--- src/rtl/wbs_pci_arbiter_pkg.sv ---
// wbs_pci_arbiter_pkg
//   Shared definitions for the PCI-bridge WISHBONE slave-port arbiter:
//   WISHBONE CTI/BTE encodings, the arbiter state encoding, the bus field
//   widths, and a helper that sizes the flattened per-requester buses.
package wbs_pci_arbiter_pkg;

   localparam int unsigned ADR_W = 32;
   localparam int unsigned DAT_W = 32;
   localparam int unsigned SEL_W = 4;
   localparam int unsigned CTI_W = 3;
   localparam int unsigned BTE_W = 2;

   typedef enum logic [2:0] {
      CTI_CLASSIC = 3'b000,
      CTI_CONST   = 3'b001,
      CTI_INCR    = 3'b010,
      CTI_EOB     = 3'b111
   } cti_e;

   typedef enum logic [1:0] {
      BTE_LINEAR = 2'b00,
      BTE_WRAP4  = 2'b01,
      BTE_WRAP8  = 2'b10,
      BTE_WRAP16 = 2'b11
   } bte_e;

   typedef enum logic [1:0] {
      ST_IDLE  = 2'd0,
      ST_OWNED = 2'd1,
      ST_ABORT = 2'd2
   } arb_state_e;

   // Width of a bus that packs n requesters' w-bit fields side by side.
   function automatic int unsigned flat_w(input int unsigned n, input int unsigned w);
      return n * w;
   endfunction

endpackage

--- src/rtl/wbs_pci_arbiter_if.sv ---
// wbs_pci_arbiter_if
//   Bundles the local requester buses (flattened, requester k in slice k)
//   and the bridge WBS_* slave port.
//   modport master : the arbiter (drives REQ_*_O and WBS_*_O)
//   modport slave  : the environment (local masters plus bridge)
interface wbs_pci_arbiter_if
   import wbs_pci_arbiter_pkg::*;
#(
   parameter int unsigned NREQ = 4
);
   // requester side
   logic [NREQ-1:0]                 REQ_CYC_I;
   logic [NREQ-1:0]                 REQ_STB_I;
   logic [NREQ-1:0]                 REQ_WE_I;
   logic [flat_w(NREQ, ADR_W)-1:0]  REQ_ADR_I;
   logic [flat_w(NREQ, DAT_W)-1:0]  REQ_DAT_I;
   logic [flat_w(NREQ, SEL_W)-1:0]  REQ_SEL_I;
   logic [flat_w(NREQ, CTI_W)-1:0]  REQ_CTI_I;
   logic [flat_w(NREQ, BTE_W)-1:0]  REQ_BTE_I;
   logic [DAT_W-1:0]                REQ_DAT_O;
   logic [NREQ-1:0]                 REQ_ACK_O;
   logic [NREQ-1:0]                 REQ_RTY_O;
   logic [NREQ-1:0]                 REQ_ERR_O;
   // bridge side
   logic [ADR_W-1:0]                WBS_ADR_O;
   logic [DAT_W-1:0]                WBS_DAT_O;
   logic [SEL_W-1:0]                WBS_SEL_O;
   logic                            WBS_CYC_O;
   logic                            WBS_STB_O;
   logic                            WBS_WE_O;
   logic [CTI_W-1:0]                WBS_CTI_O;
   logic [BTE_W-1:0]                WBS_BTE_O;
   logic [DAT_W-1:0]                WBS_DAT_I;
   logic                            WBS_ACK_I;
   logic                            WBS_RTY_I;
   logic                            WBS_ERR_I;

   modport master (
      input  REQ_CYC_I, REQ_STB_I, REQ_WE_I, REQ_ADR_I, REQ_DAT_I, REQ_SEL_I,
             REQ_CTI_I, REQ_BTE_I, WBS_DAT_I, WBS_ACK_I, WBS_RTY_I, WBS_ERR_I,
      output REQ_DAT_O, REQ_ACK_O, REQ_RTY_O, REQ_ERR_O,
             WBS_ADR_O, WBS_DAT_O, WBS_SEL_O, WBS_CYC_O, WBS_STB_O, WBS_WE_O,
             WBS_CTI_O, WBS_BTE_O
   );

   modport slave (
      output REQ_CYC_I, REQ_STB_I, REQ_WE_I, REQ_ADR_I, REQ_DAT_I, REQ_SEL_I,
             REQ_CTI_I, REQ_BTE_I, WBS_DAT_I, WBS_ACK_I, WBS_RTY_I, WBS_ERR_I,
      input  REQ_DAT_O, REQ_ACK_O, REQ_RTY_O, REQ_ERR_O,
             WBS_ADR_O, WBS_DAT_O, WBS_SEL_O, WBS_CYC_O, WBS_STB_O, WBS_WE_O,
             WBS_CTI_O, WBS_BTE_O
   );

endinterface

--- src/rtl/wbs_pci_arbiter_rr_pick.sv ---
// wbs_pci_arbiter_rr_pick
//   Combinational round-robin selector: picks the first set request at or
//   after the pointer, wrapping cyclically.
//   req_i : request bits     ptr_i : priority pointer
//   gnt_o : one-hot winner   idx_o : binary index of winner
module wbs_pci_arbiter_rr_pick
   import wbs_pci_arbiter_pkg::*;
#(
   parameter int unsigned NREQ = 4,
   parameter int unsigned PW   = 2
) (
   input  logic [NREQ-1:0] req_i,
   input  logic [PW-1:0]   ptr_i,
   output logic [NREQ-1:0] gnt_o,
   output logic [PW-1:0]   idx_o
);
   logic [NREQ-1:0] upper;
   logic [NREQ-1:0] cand;

   // Requests at/above the pointer win over the wrapped-around ones; inside
   // the chosen set the lowest index wins.
   always_comb begin
      upper = '0;
      for (int i = 0; i < NREQ; i++) upper[i] = req_i[i] && (i >= int'(ptr_i));
      cand  = (|upper) ? upper : req_i;
      gnt_o = '0;
      idx_o = '0;
      for (int i = NREQ - 1; i >= 0; i--) begin
         if (cand[i]) begin
            gnt_o    = '0;
            gnt_o[i] = 1'b1;
            idx_o    = PW'(i);
         end
      end
   end

endmodule

--- src/rtl/wbs_pci_arbiter.sv ---
// wbs_pci_arbiter
//   Round-robin arbiter sharing the PCI bridge WISHBONE slave port between
//   up to four local masters. Whole bus cycles are granted (no preemption),
//   responses are routed to the owner only, and a stalled cycle is aborted
//   with a one-cycle ERR after TIMEOUT_CYC unanswered STB cycles.
//   WB_CLK, WB_RST_N : clock, synchronous active-low reset
//   bus              : requester buses + bridge WBS_* port
//   GNT_O            : registered one-hot owner
//   TIMEOUT_CNT_O    : saturating count of aborted cycles
module wbs_pci_arbiter
   import wbs_pci_arbiter_pkg::*;
#(
   parameter int unsigned NREQ        = 4,
   parameter int unsigned TIMEOUT_CYC = 1024,
   parameter int unsigned TW          = 11
) (
   input  logic              WB_CLK,
   input  logic              WB_RST_N,
   wbs_pci_arbiter_if.master bus,
   output logic [NREQ-1:0]   GNT_O,
   output logic [7:0]        TIMEOUT_CNT_O
);
   localparam int unsigned   PW      = (NREQ > 1) ? $clog2(NREQ) : 1;
   localparam logic [TW-1:0] WD_LAST = TW'(TIMEOUT_CYC - 1);

   arb_state_e       state_q, state_d;
   logic [NREQ-1:0]  gnt_q, gnt_d;
   logic [PW-1:0]    own_q, own_d;
   logic [PW-1:0]    ptr_q, ptr_d;
   logic [TW-1:0]    wd_q, wd_d;
   logic [7:0]       tocnt_q, tocnt_d;
   logic             err_first_q, err_first_d;

   logic [NREQ-1:0]  pick_gnt;
   logic [PW-1:0]    pick_idx;
   logic [PW-1:0]    nxt_ptr;
   logic             owned, aborting, own_cyc, mux_stb, mux_we, rsp_any, stall, expire;
   logic [ADR_W-1:0] mux_adr;
   logic [DAT_W-1:0] mux_dat;
   logic [SEL_W-1:0] mux_sel;
   logic [CTI_W-1:0] mux_cti;
   logic [BTE_W-1:0] mux_bte;

   wbs_pci_arbiter_rr_pick #(.NREQ(NREQ), .PW(PW)) u_pick (
      .req_i (bus.REQ_CYC_I),
      .ptr_i (ptr_q),
      .gnt_o (pick_gnt),
      .idx_o (pick_idx)
   );

   // Owner mux: gnt_q is zero outside OWNED/ABORT, so everything reads 0
   // whenever nobody holds the bus.
   always_comb begin
      mux_adr = '0;
      mux_dat = '0;
      mux_sel = '0;
      mux_cti = '0;
      mux_bte = '0;
      mux_stb = 1'b0;
      mux_we  = 1'b0;
      for (int i = 0; i < NREQ; i++) begin
         if (gnt_q[i]) begin
            mux_adr = bus.REQ_ADR_I[i*ADR_W +: ADR_W];
            mux_dat = bus.REQ_DAT_I[i*DAT_W +: DAT_W];
            mux_sel = bus.REQ_SEL_I[i*SEL_W +: SEL_W];
            mux_cti = bus.REQ_CTI_I[i*CTI_W +: CTI_W];
            mux_bte = bus.REQ_BTE_I[i*BTE_W +: BTE_W];
            mux_stb = bus.REQ_STB_I[i];
            mux_we  = bus.REQ_WE_I[i];
         end
      end
   end

   assign owned    = (state_q == ST_OWNED);
   assign aborting = (state_q == ST_ABORT);
   assign own_cyc  = |(bus.REQ_CYC_I & gnt_q);
   assign rsp_any  = bus.WBS_ACK_I | bus.WBS_RTY_I | bus.WBS_ERR_I;

   // CYC/STB are only passed through while OWNED; ABORT forces them low.
   assign bus.WBS_CYC_O = owned & own_cyc;
   assign bus.WBS_STB_O = owned & mux_stb;
   assign bus.WBS_WE_O  = mux_we;
   assign bus.WBS_ADR_O = mux_adr;
   assign bus.WBS_DAT_O = mux_dat;
   assign bus.WBS_SEL_O = mux_sel;
   assign bus.WBS_CTI_O = mux_cti;
   assign bus.WBS_BTE_O = mux_bte;

   assign bus.REQ_DAT_O = bus.WBS_DAT_I;
   assign bus.REQ_ACK_O = owned ? (gnt_q & {NREQ{bus.WBS_ACK_I}}) : '0;
   assign bus.REQ_RTY_O = owned ? (gnt_q & {NREQ{bus.WBS_RTY_I}}) : '0;
   assign bus.REQ_ERR_O = owned                   ? (gnt_q & {NREQ{bus.WBS_ERR_I}}) :
                          (aborting && err_first_q) ? gnt_q : '0;

   assign GNT_O         = gnt_q;
   assign TIMEOUT_CNT_O = tocnt_q;

   // Watchdog: a response in the would-be expiry cycle clears stall, so the
   // beat completes normally instead of aborting.
   assign stall   = owned && bus.WBS_STB_O && !rsp_any;
   assign expire  = (TIMEOUT_CYC != 0) && stall && (wd_q == WD_LAST);
   assign nxt_ptr = (own_q == PW'(NREQ - 1)) ? '0 : own_q + 1'b1;

   always_comb begin
      state_d     = state_q;
      gnt_d       = gnt_q;
      own_d       = own_q;
      ptr_d       = ptr_q;
      tocnt_d     = tocnt_q;
      err_first_d = 1'b0;
      wd_d        = (stall && TIMEOUT_CYC != 0) ? wd_q + 1'b1 : '0;
      case (state_q)
         ST_IDLE: begin
            if (|bus.REQ_CYC_I) begin
               state_d = ST_OWNED;
               gnt_d   = pick_gnt;
               own_d   = pick_idx;
            end
         end
         ST_OWNED, ST_ABORT: begin
            if (!own_cyc) begin
               state_d = ST_IDLE;
               gnt_d   = '0;
               ptr_d   = nxt_ptr;
            end else if (owned && expire) begin
               state_d     = ST_ABORT;
               err_first_d = 1'b1;
               if (tocnt_q != 8'hFF) tocnt_d = tocnt_q + 8'd1;
            end
         end
         default: begin
            state_d = ST_IDLE;
            gnt_d   = '0;
         end
      endcase
   end

   always_ff @(posedge WB_CLK) begin
      if (!WB_RST_N) begin
         state_q     <= ST_IDLE;
         gnt_q       <= '0;
         own_q       <= '0;
         ptr_q       <= '0;
         wd_q        <= '0;
         tocnt_q     <= '0;
         err_first_q <= 1'b0;
      end else begin
         state_q     <= state_d;
         gnt_q       <= gnt_d;
         own_q       <= own_d;
         ptr_q       <= ptr_d;
         wd_q        <= wd_d;
         tocnt_q     <= tocnt_d;
         err_first_q <= err_first_d;
      end
   end

endmodule

--- src/flat_wrapper.sv ---
// flat-port wrapper written by rule: the top's interface ports become plain ports
module wbs_pci_arbiter_flat import wbs_pci_arbiter_pkg::*;
#(
   parameter int unsigned NREQ        = 4,
   parameter int unsigned TIMEOUT_CYC = 1024,
   parameter int unsigned TW          = 11
)
  (WB_CLK, WB_RST_N, GNT_O, TIMEOUT_CNT_O, bus_REQ_CYC_I, bus_REQ_STB_I, bus_REQ_WE_I, bus_REQ_ADR_I, bus_REQ_DAT_I, bus_REQ_SEL_I, bus_REQ_CTI_I, bus_REQ_BTE_I, bus_WBS_DAT_I, bus_WBS_ACK_I, bus_WBS_RTY_I, bus_WBS_ERR_I, bus_REQ_DAT_O, bus_REQ_ACK_O, bus_REQ_RTY_O, bus_REQ_ERR_O, bus_WBS_ADR_O, bus_WBS_DAT_O, bus_WBS_SEL_O, bus_WBS_CYC_O, bus_WBS_STB_O, bus_WBS_WE_O, bus_WBS_CTI_O, bus_WBS_BTE_O);
  wbs_pci_arbiter_if #(.NREQ(NREQ)) bus_i ();
  input  logic WB_CLK;
  input  logic WB_RST_N;
  output logic [NREQ-1:0] GNT_O;
  output logic [7:0] TIMEOUT_CNT_O;
  input wire logic [$bits(bus_i.REQ_CYC_I)-1:0] bus_REQ_CYC_I;
  input wire logic [$bits(bus_i.REQ_STB_I)-1:0] bus_REQ_STB_I;
  input wire logic [$bits(bus_i.REQ_WE_I)-1:0] bus_REQ_WE_I;
  input wire logic [$bits(bus_i.REQ_ADR_I)-1:0] bus_REQ_ADR_I;
  input wire logic [$bits(bus_i.REQ_DAT_I)-1:0] bus_REQ_DAT_I;
  input wire logic [$bits(bus_i.REQ_SEL_I)-1:0] bus_REQ_SEL_I;
  input wire logic [$bits(bus_i.REQ_CTI_I)-1:0] bus_REQ_CTI_I;
  input wire logic [$bits(bus_i.REQ_BTE_I)-1:0] bus_REQ_BTE_I;
  input wire logic [$bits(bus_i.WBS_DAT_I)-1:0] bus_WBS_DAT_I;
  input wire logic [$bits(bus_i.WBS_ACK_I)-1:0] bus_WBS_ACK_I;
  input wire logic [$bits(bus_i.WBS_RTY_I)-1:0] bus_WBS_RTY_I;
  input wire logic [$bits(bus_i.WBS_ERR_I)-1:0] bus_WBS_ERR_I;
  output wire logic [$bits(bus_i.REQ_DAT_O)-1:0] bus_REQ_DAT_O;
  output wire logic [$bits(bus_i.REQ_ACK_O)-1:0] bus_REQ_ACK_O;
  output wire logic [$bits(bus_i.REQ_RTY_O)-1:0] bus_REQ_RTY_O;
  output wire logic [$bits(bus_i.REQ_ERR_O)-1:0] bus_REQ_ERR_O;
  output wire logic [$bits(bus_i.WBS_ADR_O)-1:0] bus_WBS_ADR_O;
  output wire logic [$bits(bus_i.WBS_DAT_O)-1:0] bus_WBS_DAT_O;
  output wire logic [$bits(bus_i.WBS_SEL_O)-1:0] bus_WBS_SEL_O;
  output wire logic [$bits(bus_i.WBS_CYC_O)-1:0] bus_WBS_CYC_O;
  output wire logic [$bits(bus_i.WBS_STB_O)-1:0] bus_WBS_STB_O;
  output wire logic [$bits(bus_i.WBS_WE_O)-1:0] bus_WBS_WE_O;
  output wire logic [$bits(bus_i.WBS_CTI_O)-1:0] bus_WBS_CTI_O;
  output wire logic [$bits(bus_i.WBS_BTE_O)-1:0] bus_WBS_BTE_O;
  assign bus_i.REQ_CYC_I = bus_REQ_CYC_I;
  assign bus_i.REQ_STB_I = bus_REQ_STB_I;
  assign bus_i.REQ_WE_I = bus_REQ_WE_I;
  assign bus_i.REQ_ADR_I = bus_REQ_ADR_I;
  assign bus_i.REQ_DAT_I = bus_REQ_DAT_I;
  assign bus_i.REQ_SEL_I = bus_REQ_SEL_I;
  assign bus_i.REQ_CTI_I = bus_REQ_CTI_I;
  assign bus_i.REQ_BTE_I = bus_REQ_BTE_I;
  assign bus_i.WBS_DAT_I = bus_WBS_DAT_I;
  assign bus_i.WBS_ACK_I = bus_WBS_ACK_I;
  assign bus_i.WBS_RTY_I = bus_WBS_RTY_I;
  assign bus_i.WBS_ERR_I = bus_WBS_ERR_I;
  assign bus_REQ_DAT_O = bus_i.REQ_DAT_O;
  assign bus_REQ_ACK_O = bus_i.REQ_ACK_O;
  assign bus_REQ_RTY_O = bus_i.REQ_RTY_O;
  assign bus_REQ_ERR_O = bus_i.REQ_ERR_O;
  assign bus_WBS_ADR_O = bus_i.WBS_ADR_O;
  assign bus_WBS_DAT_O = bus_i.WBS_DAT_O;
  assign bus_WBS_SEL_O = bus_i.WBS_SEL_O;
  assign bus_WBS_CYC_O = bus_i.WBS_CYC_O;
  assign bus_WBS_STB_O = bus_i.WBS_STB_O;
  assign bus_WBS_WE_O = bus_i.WBS_WE_O;
  assign bus_WBS_CTI_O = bus_i.WBS_CTI_O;
  assign bus_WBS_BTE_O = bus_i.WBS_BTE_O;
  wbs_pci_arbiter #(.NREQ(NREQ), .TIMEOUT_CYC(TIMEOUT_CYC), .TW(TW)) u_core (.WB_CLK(WB_CLK), .WB_RST_N(WB_RST_N), .bus(bus_i), .GNT_O(GNT_O), .TIMEOUT_CNT_O(TIMEOUT_CNT_O));
endmodule
--- config.mk ---
export PLATFORM = ihp-sg13g2
export DESIGN_NAME = wbs_pci_arbiter_flat
export DESIGN_NICKNAME = d
export VERILOG_FILES = /design/src/rtl/wbs_pci_arbiter_pkg.sv /design/src/rtl/wbs_pci_arbiter_if.sv /design/src/rtl/wbs_pci_arbiter_rr_pick.sv /design/src/rtl/wbs_pci_arbiter.sv /design/src/flat_wrapper.sv
export SDC_FILE = /design/constraint.sdc
export NUM_CORES = 1
export LEC_CHECK = 0
export BUFFER_PORTS_ARGS = -buffer_cell sg13g2_buf_2
export CAP_MARGIN = 25
export CORE_MARGIN = 30
export CORE_UTILIZATION = 36
export DETAILED_ROUTE_END_ITERATION = 10
export PLACE_DENSITY = 0.8
export SYNTH_ARGS = -nofsm -noshare
export SYNTH_HDL_FRONTEND = slang
export SYNTH_HIERARCHICAL = 1
export SYNTH_SLANG_ARGS = --single-unit
--- constraint.sdc ---
create_clock -name WB_CLK -period 1.3 [get_ports WB_CLK]
set_input_delay 0.195 -clock WB_CLK [delete_from_list [all_inputs] [get_ports WB_CLK]]
set_output_delay 0.195 -clock WB_CLK [all_outputs]
set_load 0.005 [all_outputs]
Yosys cells after proc, flatten, opt, wreduce, memory -nomap -nowiden
Cells that the tools add are included.
{"block": "word_totals", "register_bits": 30, "in_bits": 341, "out_inout_bits": 132, "elab_cells": 101}
{"block": "classes", "addsub": 3, "order_cmp": 3, "n_eq_ne": 8, "muxes": 50, "bitwise": 9, "n_reduce_logical": 21}
{"cell": "two-way mux 32 bit", "count": 8}
{"cell": "two-way mux 4 bit", "count": 14}
{"cell": "two-way mux 2 bit", "count": 12}
{"cell": "bitwise AND 4 bit", "count": 4}
{"cell": "two-way mux 3 bit", "count": 5}
{"cell": "OR reduction 4 bit", "count": 3}
{"cell": "adder 11 x 1 -> 11 bit, second input constant", "count": 1}
{"cell": "equality test 11 x 10 -> 1 bit, second input constant", "count": 1}
{"cell": "AND reduction 2 bit", "count": 5}
{"cell": "two-way mux 1 bit", "count": 9}
{"cell": "adder 8 x 1 -> 8 bit, second input constant", "count": 1}
{"cell": "logical AND 1 bit", "count": 8}
{"cell": "inequality test 8 bit, second input constant", "count": 1}
{"cell": "case mux 4 bit (2 select lines)", "count": 1}
{"cell": "equality test 2 bit, second input constant", "count": 2}
{"cell": "greater-or-equal comparator 1 x 2 -> 1 bit, first input constant", "count": 2}
{"cell": "case mux 2 bit (2 select lines)", "count": 1}
{"cell": "AND reduction 4 bit", "count": 1}
{"cell": "inequality test 3 bit, second input constant", "count": 1}
{"cell": "AND reduction 3 bit", "count": 1}
{"cell": "adder 2 x 1 -> 2 bit, second input constant", "count": 1}
{"cell": "bitwise AND 1 bit", "count": 2}
{"cell": "equality test 2 x 1 -> 1 bit, second input constant", "count": 1}
{"cell": "greater-or-equal comparator 2 bit, first input constant", "count": 1}
{"cell": "other kinds (7)", "count": 8}

Logic depth before layout (Yosys ltp)
Gate-level depths: netlist of run 1.
{"block": "depth", "ltp_word": 12, "mapped_depth": 8, "mapped_depth_nobuf": 5}

Modules after synthesis
The synthesis of run 1 kept the hierarchy.
{"module": "wbs_pci_arbiter", "instances": 1, "cells_per_inst": 653, "area_each_um2": 7007.8, "seq_area_each_um2": 1469.7}
{"module": "wbs_pci_arbiter_rr_pick", "instances": 1, "cells_per_inst": 30, "area_each_um2": 293.9, "seq_area_each_um2": 0.0}

Worst setup path before layout of run 1
Ideal clock, no wire load.
{"block": "synth_path", "path_kind": "register to register", "start": "register u_core.wd_q[1]", "end": "register u_core.tocnt_q[3], in the netlist u_core/TIMEOUT_CNT_O[3]", "setup_ns": 0.122, "t_arrival_ns": 1.146, "required_time_ns": 1.178, "setup_slack_ns": 0.033, "stages_incl_launch_ff": 9, "path_buffers": 3, "period_less_slack_ns": 1.267, "path_cell_list": "dfrbpq_1 > and4_1 > buf_2 > and2_1 > buf_8 > nand4_1 > buf_2 > nor4_1 > mux2_1"}
{"block": "synth_between", "elab_chain_cells": 4}
{"element": "start: declaration", "line_no": "wbs_pci_arbiter.sv:30", "source": "logic [TW-1:0] wd_q, wd_d;"}
{"element": "start signal: assignment", "line_no": "wbs_pci_arbiter.sv:152", "source": "wd_q <= wd_d;"}
{"element": "equality test 11 x 10 -> 1 bit", "line_no": "wbs_pci_arbiter.sv:101", "source": "assign expire = (TIMEOUT_CYC != 0) && stall && (wd_q == WD_LAST);"}
{"element": "logical AND 1 bit", "line_no": "wbs_pci_arbiter.sv:101"}
{"element": "logical AND 1 bit", "line_no": "wbs_pci_arbiter.sv:125", "source": "end else if (owned && expire) begin"}
{"element": "AND reduction 4 bit (no line)"}
{"element": "end signal: assignment", "line_no": "wbs_pci_arbiter.sv:153", "source": "tocnt_q <= tocnt_d;"}
{"element": "end: declaration", "line_no": "wbs_pci_arbiter.sv:31", "source": "logic [7:0] tocnt_q, tocnt_d;"}
No other way between the ends.
A chain may end at the register's enable or synchronous reset.

Worst setup path after layout of run 1
{"block": "layout_path", "start": "register u_core.gnt_q[0], in the netlist u_core/GNT_O[0]", "end": "output port bus_WBS_ADR_O[10]"}
{"block": "layout_between", "elab_chain_cells": 4}
{"element": "start: declaration", "line_no": "wbs_pci_arbiter.sv:27", "source": "logic [NREQ-1:0] gnt_q, gnt_d;"}
{"element": "start signal: assignment", "line_no": "wbs_pci_arbiter.sv:149", "source": "gnt_q <= gnt_d;"}
{"element": "two-way mux 32 bit (4 in a row)", "line_no": "wbs_pci_arbiter.sv:62", "source": "if (gnt_q[i]) begin"}
{"element": "end: declaration", "line_no": "flat_wrapper.sv:30", "source": "output wire logic [$bits(bus_i.WBS_ADR_O)-1:0] bus_WBS_ADR_O;"}
No other way between the ends.

==> out/summary.txt, run 1 <==
Hold Crit Class = input pin to flip-flop
Synth cell types = 33
Routed length on Metal4 = 4080 um
Diode count = 0
Largest stage delay on the critical path = 0.17 ns
Fin worst setup slack = -0.0686 ns
Critical path's slowest cell = dfrbpq_1
Data arrival, critical path = 1.17 ns
Post-cts hold buffer count = 0
Final Hold Viols = 0
CP bufs+invs = 5
Most frequent cells in the layout = buf_2, nor2_1, nand2_1, a22oi_1, a21oi_1
Buffers on Ports = 408
Failing checks = setup timing
Nets = 1515
Final wirelength = 42900 um
Metal2 wire length = 18500 um
Cell Rows = 37
Max-fanout violation count = 0
Warnings from Yosys = 5
Post-route cell area = 12600 um^2
Worst-margin pin slew = 0.270 ns
TritonCTS clock tree = done
Share of layout cells above drive strength 1 = 0.451
#FFs+latches synth = 30
Ranking of synthesized cells by area = dfrbpq_1, a22oi_1, a21oi_1
Clock root cell = buf_8
Unrepaired setup endpoints after global routing = yes
Pleak = 557 nW
Initial Util = 0.368
Cells after Synth = 683
Crit Path Max Fanout = 6
Vias in the first global route = 6229
Gr ovfl total = 0
Final GP Congestion = 0.790
Max_cap viols = 0
Crit path depth = 10
Mapped cell area = 7300 um^2
Num tapcells = 0
I/O pin total = 473
Total power = 3.54 mW
PwrDens = 282 nW/um^2
Via density = 5.94
Status = finished, violations left
CTS Buf Count = 9
Top delay family on crit path = buffers and inverters
All-Layer GR Usage = 0.130
Clock tree buffer depth = 2
Worst Setup Path Type = flip-flop to output port
Antenna violations before repair = 0
Post-Route Skew = 0.00274 ns
Post-Place Worst Slack = -0.115 ns
Max VDD drop = 4.80 mV
Area Overhead vs Synth = 72.2%
Crit end category = output port
Min Tclk post-route = 1.37 ns
Clock sinks = 30
Sequential cell area fraction in the yosys report = 0.201
Main flop type after synthesis = dfrbpq_1
Finished Layout Cells = 1174
Metal3 routed wirelength = 19400 um
Die width = 202 um
R2R depth = 8
Worst-Skew Late Latency = 0.17 ns
Dpl cells = 1149
Syn avg cell area = 10.7 um^2
Final count of pins violating max slew = 0
Yosys top cell area share = 0.201
Max Clk Rate = 0.731 GHz
DRC viols = 0
Post-synth top area cell = dfrbpq_1
Die area = 41000 um^2
Period utilization = 1.05
Crit-path cells = nor2b_2 -> buf_8 -> buf_16 -> buf_16 -> buf_2 -> a22oi_1 -> nor2_1 -> a21oi_1 -> o21ai_1 -> buf_2
Hpwl dp = 38600 um
Largest net degree at the start of global routing = 9
Core area = 19900 um^2
Final setup viols = 16
DR WL/cell = 36.5 um
Vias = 6979
Commonest non-fill, non-tap cell in the layout = buf_2
DR pass1 iterations = 4
H-tree Lvls = 3
DR top layer = Metal5
Die Ht = 202 um
First-pass GRT wire length = 56300 um
Hold path cells = 3
Initial DRC Count = 659
Placed Area = 11700 um^2
Setup crit start kind = flip-flop
Final hold slack = 0.265 ns
Clock Pin Slew Worst Setup and Hold Paths = 0.02 ns
Slew headroom = 0.892
Antenna viol nets, final = 0
WP data required = 1.11 ns
==> worst paths after layout <==
check	slack (ns)	start	endpoint
worst min-delay path	0.26	WB_RST_N	u_core/TIMEOUT_CNT_O[7]$_SDFFE_PN0P_
worst max register to register	-0.01	u_core/GNT_O[1]$_SDFFE_PN0P_	u_core/TIMEOUT_CNT_O[6]$_SDFFE_PN0P_
worst min register to register	0.31	u_core/state_q[1]$_SDFFE_PN0P_	u_core/state_q[0]$_SDFFE_PN0P_
worst max-delay path	-0.07	u_core/GNT_O[0]$_SDFFE_PN0P_	bus_WBS_ADR_O[10]
==> logic make-up after synthesis <==
group / share of synthesized area
and+or+nand+nor: 0.301
AOI/OAI and AO/OA: 0.343
buffers and inverters: 0.117
DFF: 0.201
xor gates and xnor gates: 0.0239
muxes: 0.0124
other: 0.000994
==> flip-flops by register name, indices dropped and copies added, names as in the netlist <==
name,count
u_core/TIMEOUT_CNT_O,8
u_core/wd_q,11
u_core/state_q,2
u_core/own_q,2
u_core/err_first_q,1
u_core/GNT_O,4
u_core/ptr_q,2
==> worst reg2reg max path, delay by kind of cell, from the launching register on <==
family | cells | stage delay (ns)
AO/OA/AOI/OAI | 1 | 0.14
buffers and inverters | 3 | 0.30
flip-flops | 1 | 0.19
AND/OR/NAND/NOR | 4 | 0.54
==> metal layers <==
layer	vias to the layer above	global-route usage
Metal5	-	0.00897
Metal1	3357	-
Metal4	30	0.0186
Metal3	400	0.213
Metal2	3192	0.286
==> cell usage after synthesis (9+ instances only) <==
master / number
inv_1: 14
nand2_1: 88
buf_2: 14
a21oi_1: 88
xor2_1: 9
nor2_1: 98
dfrbpq_1: 30
a22oi_1: 82
and2_1: 22
nand3_1: 9
buf_1: 77
o21ai_1: 79
==> area by class of cell <==
type | instances | area (um^2)
Clock inverter | 2 | 10.9
Inverter | 14 | 76.2
Tie cell | 30 | 218
Sequential cell | 30 | 1480
Clock buffer | 9 | 212
Multi-Input combinational cell | 542 | 5090
Fill cell | 1103 | 7290
Timing Repair Buffer | 547 | 5490
==> stage by stage <==
stage	setup TNS (ns)	utilization
2_1_floorplan	0	-
3_3_place_gp	0	0.587
3_5_place_dp	-0.696	0.587
4_1_cts	-0.0526	0.614
5_1_grt	-4.67	0.633
6_report	-0.324	0.633
==> repair_timing <==
action                                  CTS  global route
resized for setup                        48            52
endpoints found under the setup margin   78           101
gates cloned                              0             0
pin swaps                                12            45
setup buffers                             4            11
==> power by group <==
group	switching [mW]	internal [mW]
Clock	0.257	0.510
Combinational	0.690	0.783
Sequential	0.0179	1.28
Total	0.965	2.58
Power figures use the tool's default switching activity.
==> run 2, diff against run 1 <==
Settings changed: CORE_UTILIZATION 36 to 39, PLACE_DENSITY 0.8 to 0.83.
Clock period 1.3 ns to 1.4 ns, I/O delays scaled along.
==> run 2 against run 1 <==
The run still ends with setup timing unresolved. Via count grew 3.1%. Global-route usage rose by 0.86 points. Setup slack improved by 0.052 ns. Sequential power is 7% lower. Power decreased by 16%. Flip-flop and latch count is the same. Count of clock-buffer cells in the layout is the same. Utilization increased by 2.3 points. Combinational power down 9.5%. Largest power group unchanged.
==> out/summary.txt, run 2 (same netlist as run 1, synthesis figures left out) <==
Period utilization = 1.01
Crit Path Max Fanout = 7 (+1)
Clock tree buffer depth = 2 (unchanged)
Area Overhead vs Synth = 66.7%
Final Core Density = 0.656 (+0.0233)
WP data required = 1.19 ns (+0.08 ns)
Final GP Congestion = 0.779 (-1.4%)
Commonest non-fill, non-tap cell in the layout = buf_2
Core area = 18600 um^2 (-6.6%)
I/O pin total = 473 (unchanged)
Data arrival, critical path = 1.21 ns (+0.04 ns)
Die width = 197 um (-2.8%)
Antenna violations before repair = 0 (unchanged)
PwrDens = 245 nW/um^2 (-13%)
Max Clk Rate = 0.706 GHz
Num tapcells = 0 (unchanged)
Crit end category = output port
Fillers = 1042 (-5.5%)
Final wirelength = 43300 um (+0.90%)
Worst-Skew Late Latency = 0.22 ns (+0.05 ns)
Most flops, register = u_core/wd_q
Setup crit start kind = flip-flop
Hold Path Origin = WB_RST_N
Hold path cells = 3 (unchanged)
Nets = 1497 (-1.2%)
Metal2 wire length = 18400 um (-0.55%)
Initial DRC Count = 875 (+33%)
Routed length on Metal4 = 3960 um (-3.0%)
Post-route cell area = 12200 um^2 (-3.2%)
Sum Neg Setup Slack = -0.0198 ns (+0.304 ns)
Final Hold Viols = 0 (unchanged)
Vias = 7198 (+3.1%)
Diode count = 0 (unchanged)
Max VDD drop = 3.09 mV (-36%)
Slew headroom = 0.883 (-0.00963)
Sequential Area = 1480 um^2 (unchanged)
Via density = 6.23 (+4.7%)
Pleak = 485 nW (-13%)
Worst-margin pin slew = 0.294 ns (+0.0242 ns)
CTS Buf Count = 9 (unchanged)
Total power = 2.98 mW (-16%)
All-Layer GR Usage = 0.138 (+0.00865)
Hpwl dp = 38800 um (+0.50%)
Final setup viols = 2 (-14)
Failing checks = setup timing
Antenna viol nets, final = 0 (unchanged)
Post-cts hold buffer count = 0 (unchanged)
Most frequent cells in the layout = buf_2, nor2_1, nand2_1, a22oi_1, o21ai_1
Hold Crit Endpoint = u_core/TIMEOUT_CNT_O[7]$_SDFFE_PN0P_
Multi-input gate area = 5070 um^2 (-0.32%)
Buffers on Ports = 408 (unchanged)
DR WL/cell = 37.4 um (+2.5%)
Reg2Reg Launch Point = u_core/GNT_O[3]$_SDFFE_PN0P_
Final count of pins violating max slew = 0 (unchanged)
Die Ht = 197 um (-2.8%)
Reg2reg setup slack = 0.05 ns (+0.06 ns)
Unrepaired setup endpoints after global routing = yes
H-tree Lvls = 3 (unchanged)
R2R depth = 8 (unchanged)
Fin worst setup slack = -0.0163 ns (+0.0524 ns)
DR pass1 iterations = 5 (+1)
Status = finished, violations left
Post-Route Skew = 0.00637 ns (+0.00363 ns)
Die area = 38800 um^2 (-5.4%)
FF-to-FF End = u_core/wd_q[2]$_SDFF_PN0_
Metal3 routed wirelength = 20000 um (+3.4%)
Vias in the first global route = 6218 (-0.18%)
Largest net degree at the start of global routing = 9 (unchanged)
TritonCTS clock tree = done
First-pass GRT wire length = 56300 um (about the same)
Post-Place Worst Slack = 0.0283 ns (+0.143 ns)
Cell Rows = 36 (-2.7%)
Max_cap viols = 0 (unchanged)
Share of layout cells above drive strength 1 = 0.452 (+0.00183)
Initial Util = 0.394 (+0.0262)
Clock Pin Slew Worst Setup and Hold Paths = 0.04 ns (+0.02 ns)
Clock root cell = buf_4
Min Tclk post-route = 1.42 ns
DRC viols = 0 (unchanged)
Hold Crit Class = input pin to flip-flop
Max reg flops = 11 (unchanged)
Clock sinks = 30 (unchanged)
Worst Setup Path Type = flip-flop to output port
Max-fanout violation count = 0 (unchanged)
Placed Area = 11300 um^2 (-3.4%)
Gr ovfl total = 0 (unchanged)
run 2: cell count changes in the layout (fill, tap and decap cells not counted), sizes merged:
cell,previous run,this run
buf,556,538
run 2: area by class of cell:
cell class	count	area share
Clock buffer	9	0.0107
Timing Repair Buffer	529	0.426
Tie cell	30	0.0179
Inverter	14	0.00626
Multi-Input combinational cell	542	0.417
Sequential cell	30	0.121
Clock inverter	2	0.000894
run 2: how the worst max path moves through the flow:
stage	start	endpoint	slack, ns	depth (start not counted)
after floorplan	u_core/wd_q[1]$_SDFF_PN0_	u_core/TIMEOUT_CNT_O[3]$_SDFFE_PN0P_	0.13	8
after global placement	u_core/GNT_O[3]$_SDFFE_PN0P_	bus_WBS_ADR_O[22]	0.06	7
after detailed placement	u_core/GNT_O[3]$_SDFFE_PN0P_	bus_WBS_ADR_O[22]	0.03	7
after CTS	u_core/GNT_O[0]$_SDFFE_PN0P_	bus_WBS_DAT_O[22]	-0.01	8
after global routing	u_core/GNT_O[0]$_SDFFE_PN0P_	bus_WBS_ADR_O[22]	-0.11	8
final	u_core/GNT_O[0]$_SDFFE_PN0P_	bus_WBS_DAT_O[28]	-0.02	8
run 2: power breakdown:
part | total [mW] | internal [mW] | switching, mW
Clock | 0.442 | 0.239 | 0.203
Combinational | 1.33 | 0.685 | 0.648
Sequential | 1.21 | 1.19 | 0.0174
run 2: timing repair:
action	CTS	global route
resized for setup	71	65
endpoints found under the setup margin	79	98
setup buffers	5	9
pin swaps	11	44
run 2: metrics by stage:
step | hold WS (ns) | cells
2_1_floorplan | 0.281 | 712
3_3_place_gp | 0.298 | 1131
3_5_place_dp | 0.323 | 1131
4_1_cts | 0.212 | 1147
5_1_grt | 0.207 | 1156
6_report | 0.218 | 1156
run 2: routing by layer:
metal | GRT usage | share of wire | vias to the layer above
Metal5 | 0.0104 | 0.019 | -
Metal4 | 0.0207 | 0.092 | 30
Metal3 | 0.225 | 0.46 | 500
Metal2 | 0.307 | 0.43 | 3352
Metal1 | - | - | 3316
run 2: critical path, stage by stage (launching register included):
cell	delay (ns)
dfrbpq_1	0.18
nor2b_2	0.14
buf_8	0.13
buf_8	0.09
a22oi_1	0.06
nor2_1	0.08
a21oi_2	0.04
o21ai_1	0.13
buf_2	0.14
==> run 3, diff against run 2 <==
Settings changed: ABC_AREA from default to 1, CAP_MARGIN 25 to default, PLACE_DENSITY 0.83 to 0.84, SKIP_LAST_GASP from default to 1.
==> run 3 against run 2 <==
The run still ends with setup timing unresolved. Clock skew shrank 0.00091 ns. Sequential power is essentially flat. Worst hold slack lost 0.025 ns. Die area shrank 3.7%. Design area shrank 2.9%. Flip-flop and latch count is the same. Count of clock-buffer cells in the layout is the same. Area after synthesis shrank 5.3%. Wire length shrank 6.0%. Sequential share of layout area grew 0.35 points. Global-route usage shrank 0.54 points. Critical path type is now flip-flop to flip-flop. Largest cell class unchanged.
==> out/summary.txt, run 3 <==
Status = finished, violations left
Failing checks = setup timing
Most flops, register = u_core/wd_q
Finished Layout Cells = 1087 (-6.0%)
Commonest non-fill, non-tap cell in the layout = buf_2
Sequential cell area fraction in the yosys report = 0.212 (+0.0112)
Final setup viols = 3 (+1)
Max-fanout violation count = 0 (unchanged)
Slew headroom = 0.914 (+0.0316)
Area Overhead vs Synth = 70.9%
Largest stage delay on the critical path = 0.19 ns (about the same)
Reg2Reg Launch Point = u_core/wd_q[0]$_SDFF_PN0_
Hold Crit Endpoint = u_core/err_first_q$_SDFF_PN0_
Mapped cell area = 6920 um^2 (-5.3%)
Final count of pins violating max slew = 0 (unchanged)
Commonest cells in the netlist = nor2_1, nor3_1, buf_1
Logic pwr share = 0.415 (-0.032)
Final Hold Viols = 0 (unchanged)
Share of layout cells above drive strength 1 = 0.491 (+0.0388)
Largest net degree at the start of global routing = 9 (unchanged)
Clock tree buffer depth = 2 (unchanged)
TritonCTS clock tree = done
Sum Neg Setup Slack = -0.0288 ns (-0.00895 ns)
Hold Crit Class = input pin to flip-flop
Ranking of synthesized cells by area = dfrbpq_1, a221oi_1, a21o_1
Synth cell types = 26 (-21%)
Post-Route Skew = 0.00547 ns (-0.000907 ns)
Num tapcells = 0 (unchanged)
DRC viols = 0 (unchanged)
Antenna violations before repair = 0 (unchanged)
Crit end category = flip-flop
Count leader, synth = nor2_1
DR pass1 iterations = 7 (+2)
Crit-path cells = nand2_2 -> nor3_2 -> buf_1 -> nand4_1 -> nor3_2 -> nand4_1 -> buf_2 -> nor2_2 -> buf_1 -> nor2_1 -> nor2b_1
Yosys top cell area share = 0.212 (+0.0112)
Hold Path Origin = WB_RST_N
Dpl cells = 1053 (-6.9%)
H-tree Lvls = 3 (unchanged)
Die Ht = 193 um (-1.9%)
Vias = 6417 (-11%)
Gr ovfl total = 0 (unchanged)
Vias in the first global route = 6095 (-2.0%)
Nets = 1428 (-4.6%)
Seq pwr share = 0.427 (+0.022)
Setup crit start kind = flip-flop
Worst-margin pin slew = 0.215 ns (-0.0792 ns)
Die width = 193 um (-1.9%)
WP data required = 1.50 ns (+0.31 ns)
Fin worst setup slack = -0.0122 ns (+0.00404 ns)
Critical path's slowest cell = dfrbpq_2
All-Layer GR Usage = 0.133 (-0.00537)
Post-synth top area cell = dfrbpq_1
Max VDD drop = 3.98 mV (+29%)
Final GP Congestion = 0.738 (-5.3%)
Main flop type after synthesis = dfrbpq_1
Core area = 17500 um^2 (-5.5%)
Via density = 5.90 (-5.2%)
FF-to-FF End = u_core/TIMEOUT_CNT_O[0]$_SDFFE_PN0P_
Sw Share = 0.265 (-0.0260)
R2R depth = 11 (+3)
Period utilization = 1.01 (-0.00289)
DR WL/cell = 37.4 um (about the same)
CTS Buf Count = 9 (unchanged)
Hpwl dp = 36500 um (-5.9%)
Max Clk Rate = 0.708 GHz (+0.29%)
Pleak = 439 nW (-9.5%)
Internal cell power = 2.06 mW (-2.6%)
Cell Rows = 35 (-2.8%)
Final wirelength = 40700 um (-6.0%)
Hold path cells = 3 (unchanged)
Post-cts hold buffer count = 0 (unchanged)
Clock Pin Slew Worst Setup and Hold Paths = 0.04 ns (about the same)
Max_cap viols = 0 (unchanged)
Buffers on Ports = 408 (unchanged)
Max reg flops = 11 (unchanged)
PwrDens = 237 nW/um^2 (-3.2%)
Die area = 37300 um^2 (-3.7%)
Cells after Synth = 606 (-11%)
Initial Util = 0.395 (+0.000941)
I/O pin total = 473 (unchanged)
Crit Path Max Fanout = 5 (-2)
Warnings from Yosys = 5 (unchanged)
Clock share of power = 0.158 (+0.010)
Min Tclk post-route = 1.41 ns (-0.00404 ns)
Worst-Skew Late Latency = 0.22 ns (about the same)
Initial DRC Count = 682 (-22%)
Top delay family on crit path = simple AND/OR/NAND/NOR gates
Most frequent cells in the layout = buf_2, nor2_1, nor3_1, a221oi_1, a21o_1
Fillers = 965 (-7.4%)
#FFs+latches synth = 30 (unchanged)
Reg2reg setup slack = -0.01 ns (-0.06 ns)
Unrepaired setup endpoints after global routing = yes
Post-Place Worst Slack = -0.00788 ns (-0.0362 ns)
Worst Setup Path Type = flip-flop to flip-flop
CP bufs+invs = 3 (unchanged)
P_sw = 0.743 mW (-14%)
Clock root cell = buf_4
Antenna viol nets, final = 0 (unchanged)
First-pass GRT wire length = 52500 um (-6.7%)
Syn avg cell area = 11.4 um^2 (+6.7%)
Clock sinks = 30 (unchanged)
Data arrival, critical path = 1.52 ns (+0.31 ns)
Diode count = 0 (unchanged)
## run 3: cell count changes in the layout (fill, tap and decap cells not counted), sizes merged, moves of 22 or more
cell and change:
a22oi -77, nand2 -48, o21ai -73, a221oi +68
and2 -22, a21oi -70, a21o +74, nor3 +89
inv +28
## run 3: layout make-up
cell class	count	area (um^2)	area share
Tie cell	30	218	0.0184
Clock buffer	9	131	0.0110
Clock inverter	2	10.9	0.000921
Inverter	42	241	0.0204
Sequential cell	30	1480	0.125
Timing Repair Buffer	527	5020	0.425
Multi-Input combinational cell	447	4720	0.399
## run 3: logic make-up after synthesis
logic type | count (synthesis) | share of synthesized area
AO/OA/AOI/OAI | 178 | 0.334
XOR/XNOR | 1 | 0.00210
buffers and inverters | 128 | 0.125
flip-flops | 30 | 0.212
other | 1 | 0.00105
AND/OR/NAND/NOR | 268 | 0.326
## run 3: worst register-to-register path, delay by kind of cell (launching register included)
kind | cells | stage delay (ns)
buffers and inverters | 3 | 0.33
AND/OR/NAND/NOR | 8 | 0.79
flip-flops | 1 | 0.19
## run 3: per-stage QoR
step	util	instance area (um^2)	hold slack [ns]	total power, mW
after floorplan	-	7130	0.258	1.64
after global placement	0.627	11000	0.271	2.25
after detailed placement	0.627	11000	0.277	2.26
after CTS	0.648	11300	0.187	2.74
after global routing	0.675	11800	0.171	2.93
final	0.675	11800	0.193	2.80
## run 3: timing repair
item                                    in CTS  in global routing
setup buffers                                4                 19
pin swaps                                    7                 21
cloned                                       0                  0
hold endpoints to repair                     0                  0
resized for setup                           44                 56
endpoints found under the setup margin      77                 84
## run 3: power by group through the flow
stage                     registers, mW  clock network (mW)  logic (mW)
final                              1.20               0.442        1.16
after global routing               1.20               0.490        1.25
after CTS                          1.20               0.450        1.09
after detailed placement           1.21                   0        1.06
after global placement             1.21                   0        1.04
after floorplan                    1.20                   0       0.434
## run 3: layer usage
metal   wire (um)  track usage
Metal4       1700      0.00421
Metal2      18300        0.289
Metal5         37            0
Metal3      20700        0.243
## run 3: worst max-delay path by stage
stage,start,to,slack [ns],cells after the start
2_1_floorplan,u_core/wd_q[0]$_SDFF_PN0_,u_core/TIMEOUT_CNT_O[3]$_SDFFE_PN0P_,0.14,9
3_3_place_gp,u_core/wd_q[0]$_SDFF_PN0_,u_core/TIMEOUT_CNT_O[5]$_SDFFE_PN0P_,0.07,9
3_5_place_dp,u_core/wd_q[0]$_SDFF_PN0_,u_core/TIMEOUT_CNT_O[3]$_SDFFE_PN0P_,-0.008,9
4_1_cts,u_core/GNT_O[1]$_SDFFE_PN0P_,bus_WBS_ADR_O[26],-0.006,7
5_1_grt,u_core/wd_q[0]$_SDFF_PN0_,u_core/TIMEOUT_CNT_O[0]$_SDFFE_PN0P_,-0.11,11
6_report,u_core/wd_q[0]$_SDFF_PN0_,u_core/TIMEOUT_CNT_O[0]$_SDFFE_PN0P_,-0.01,11
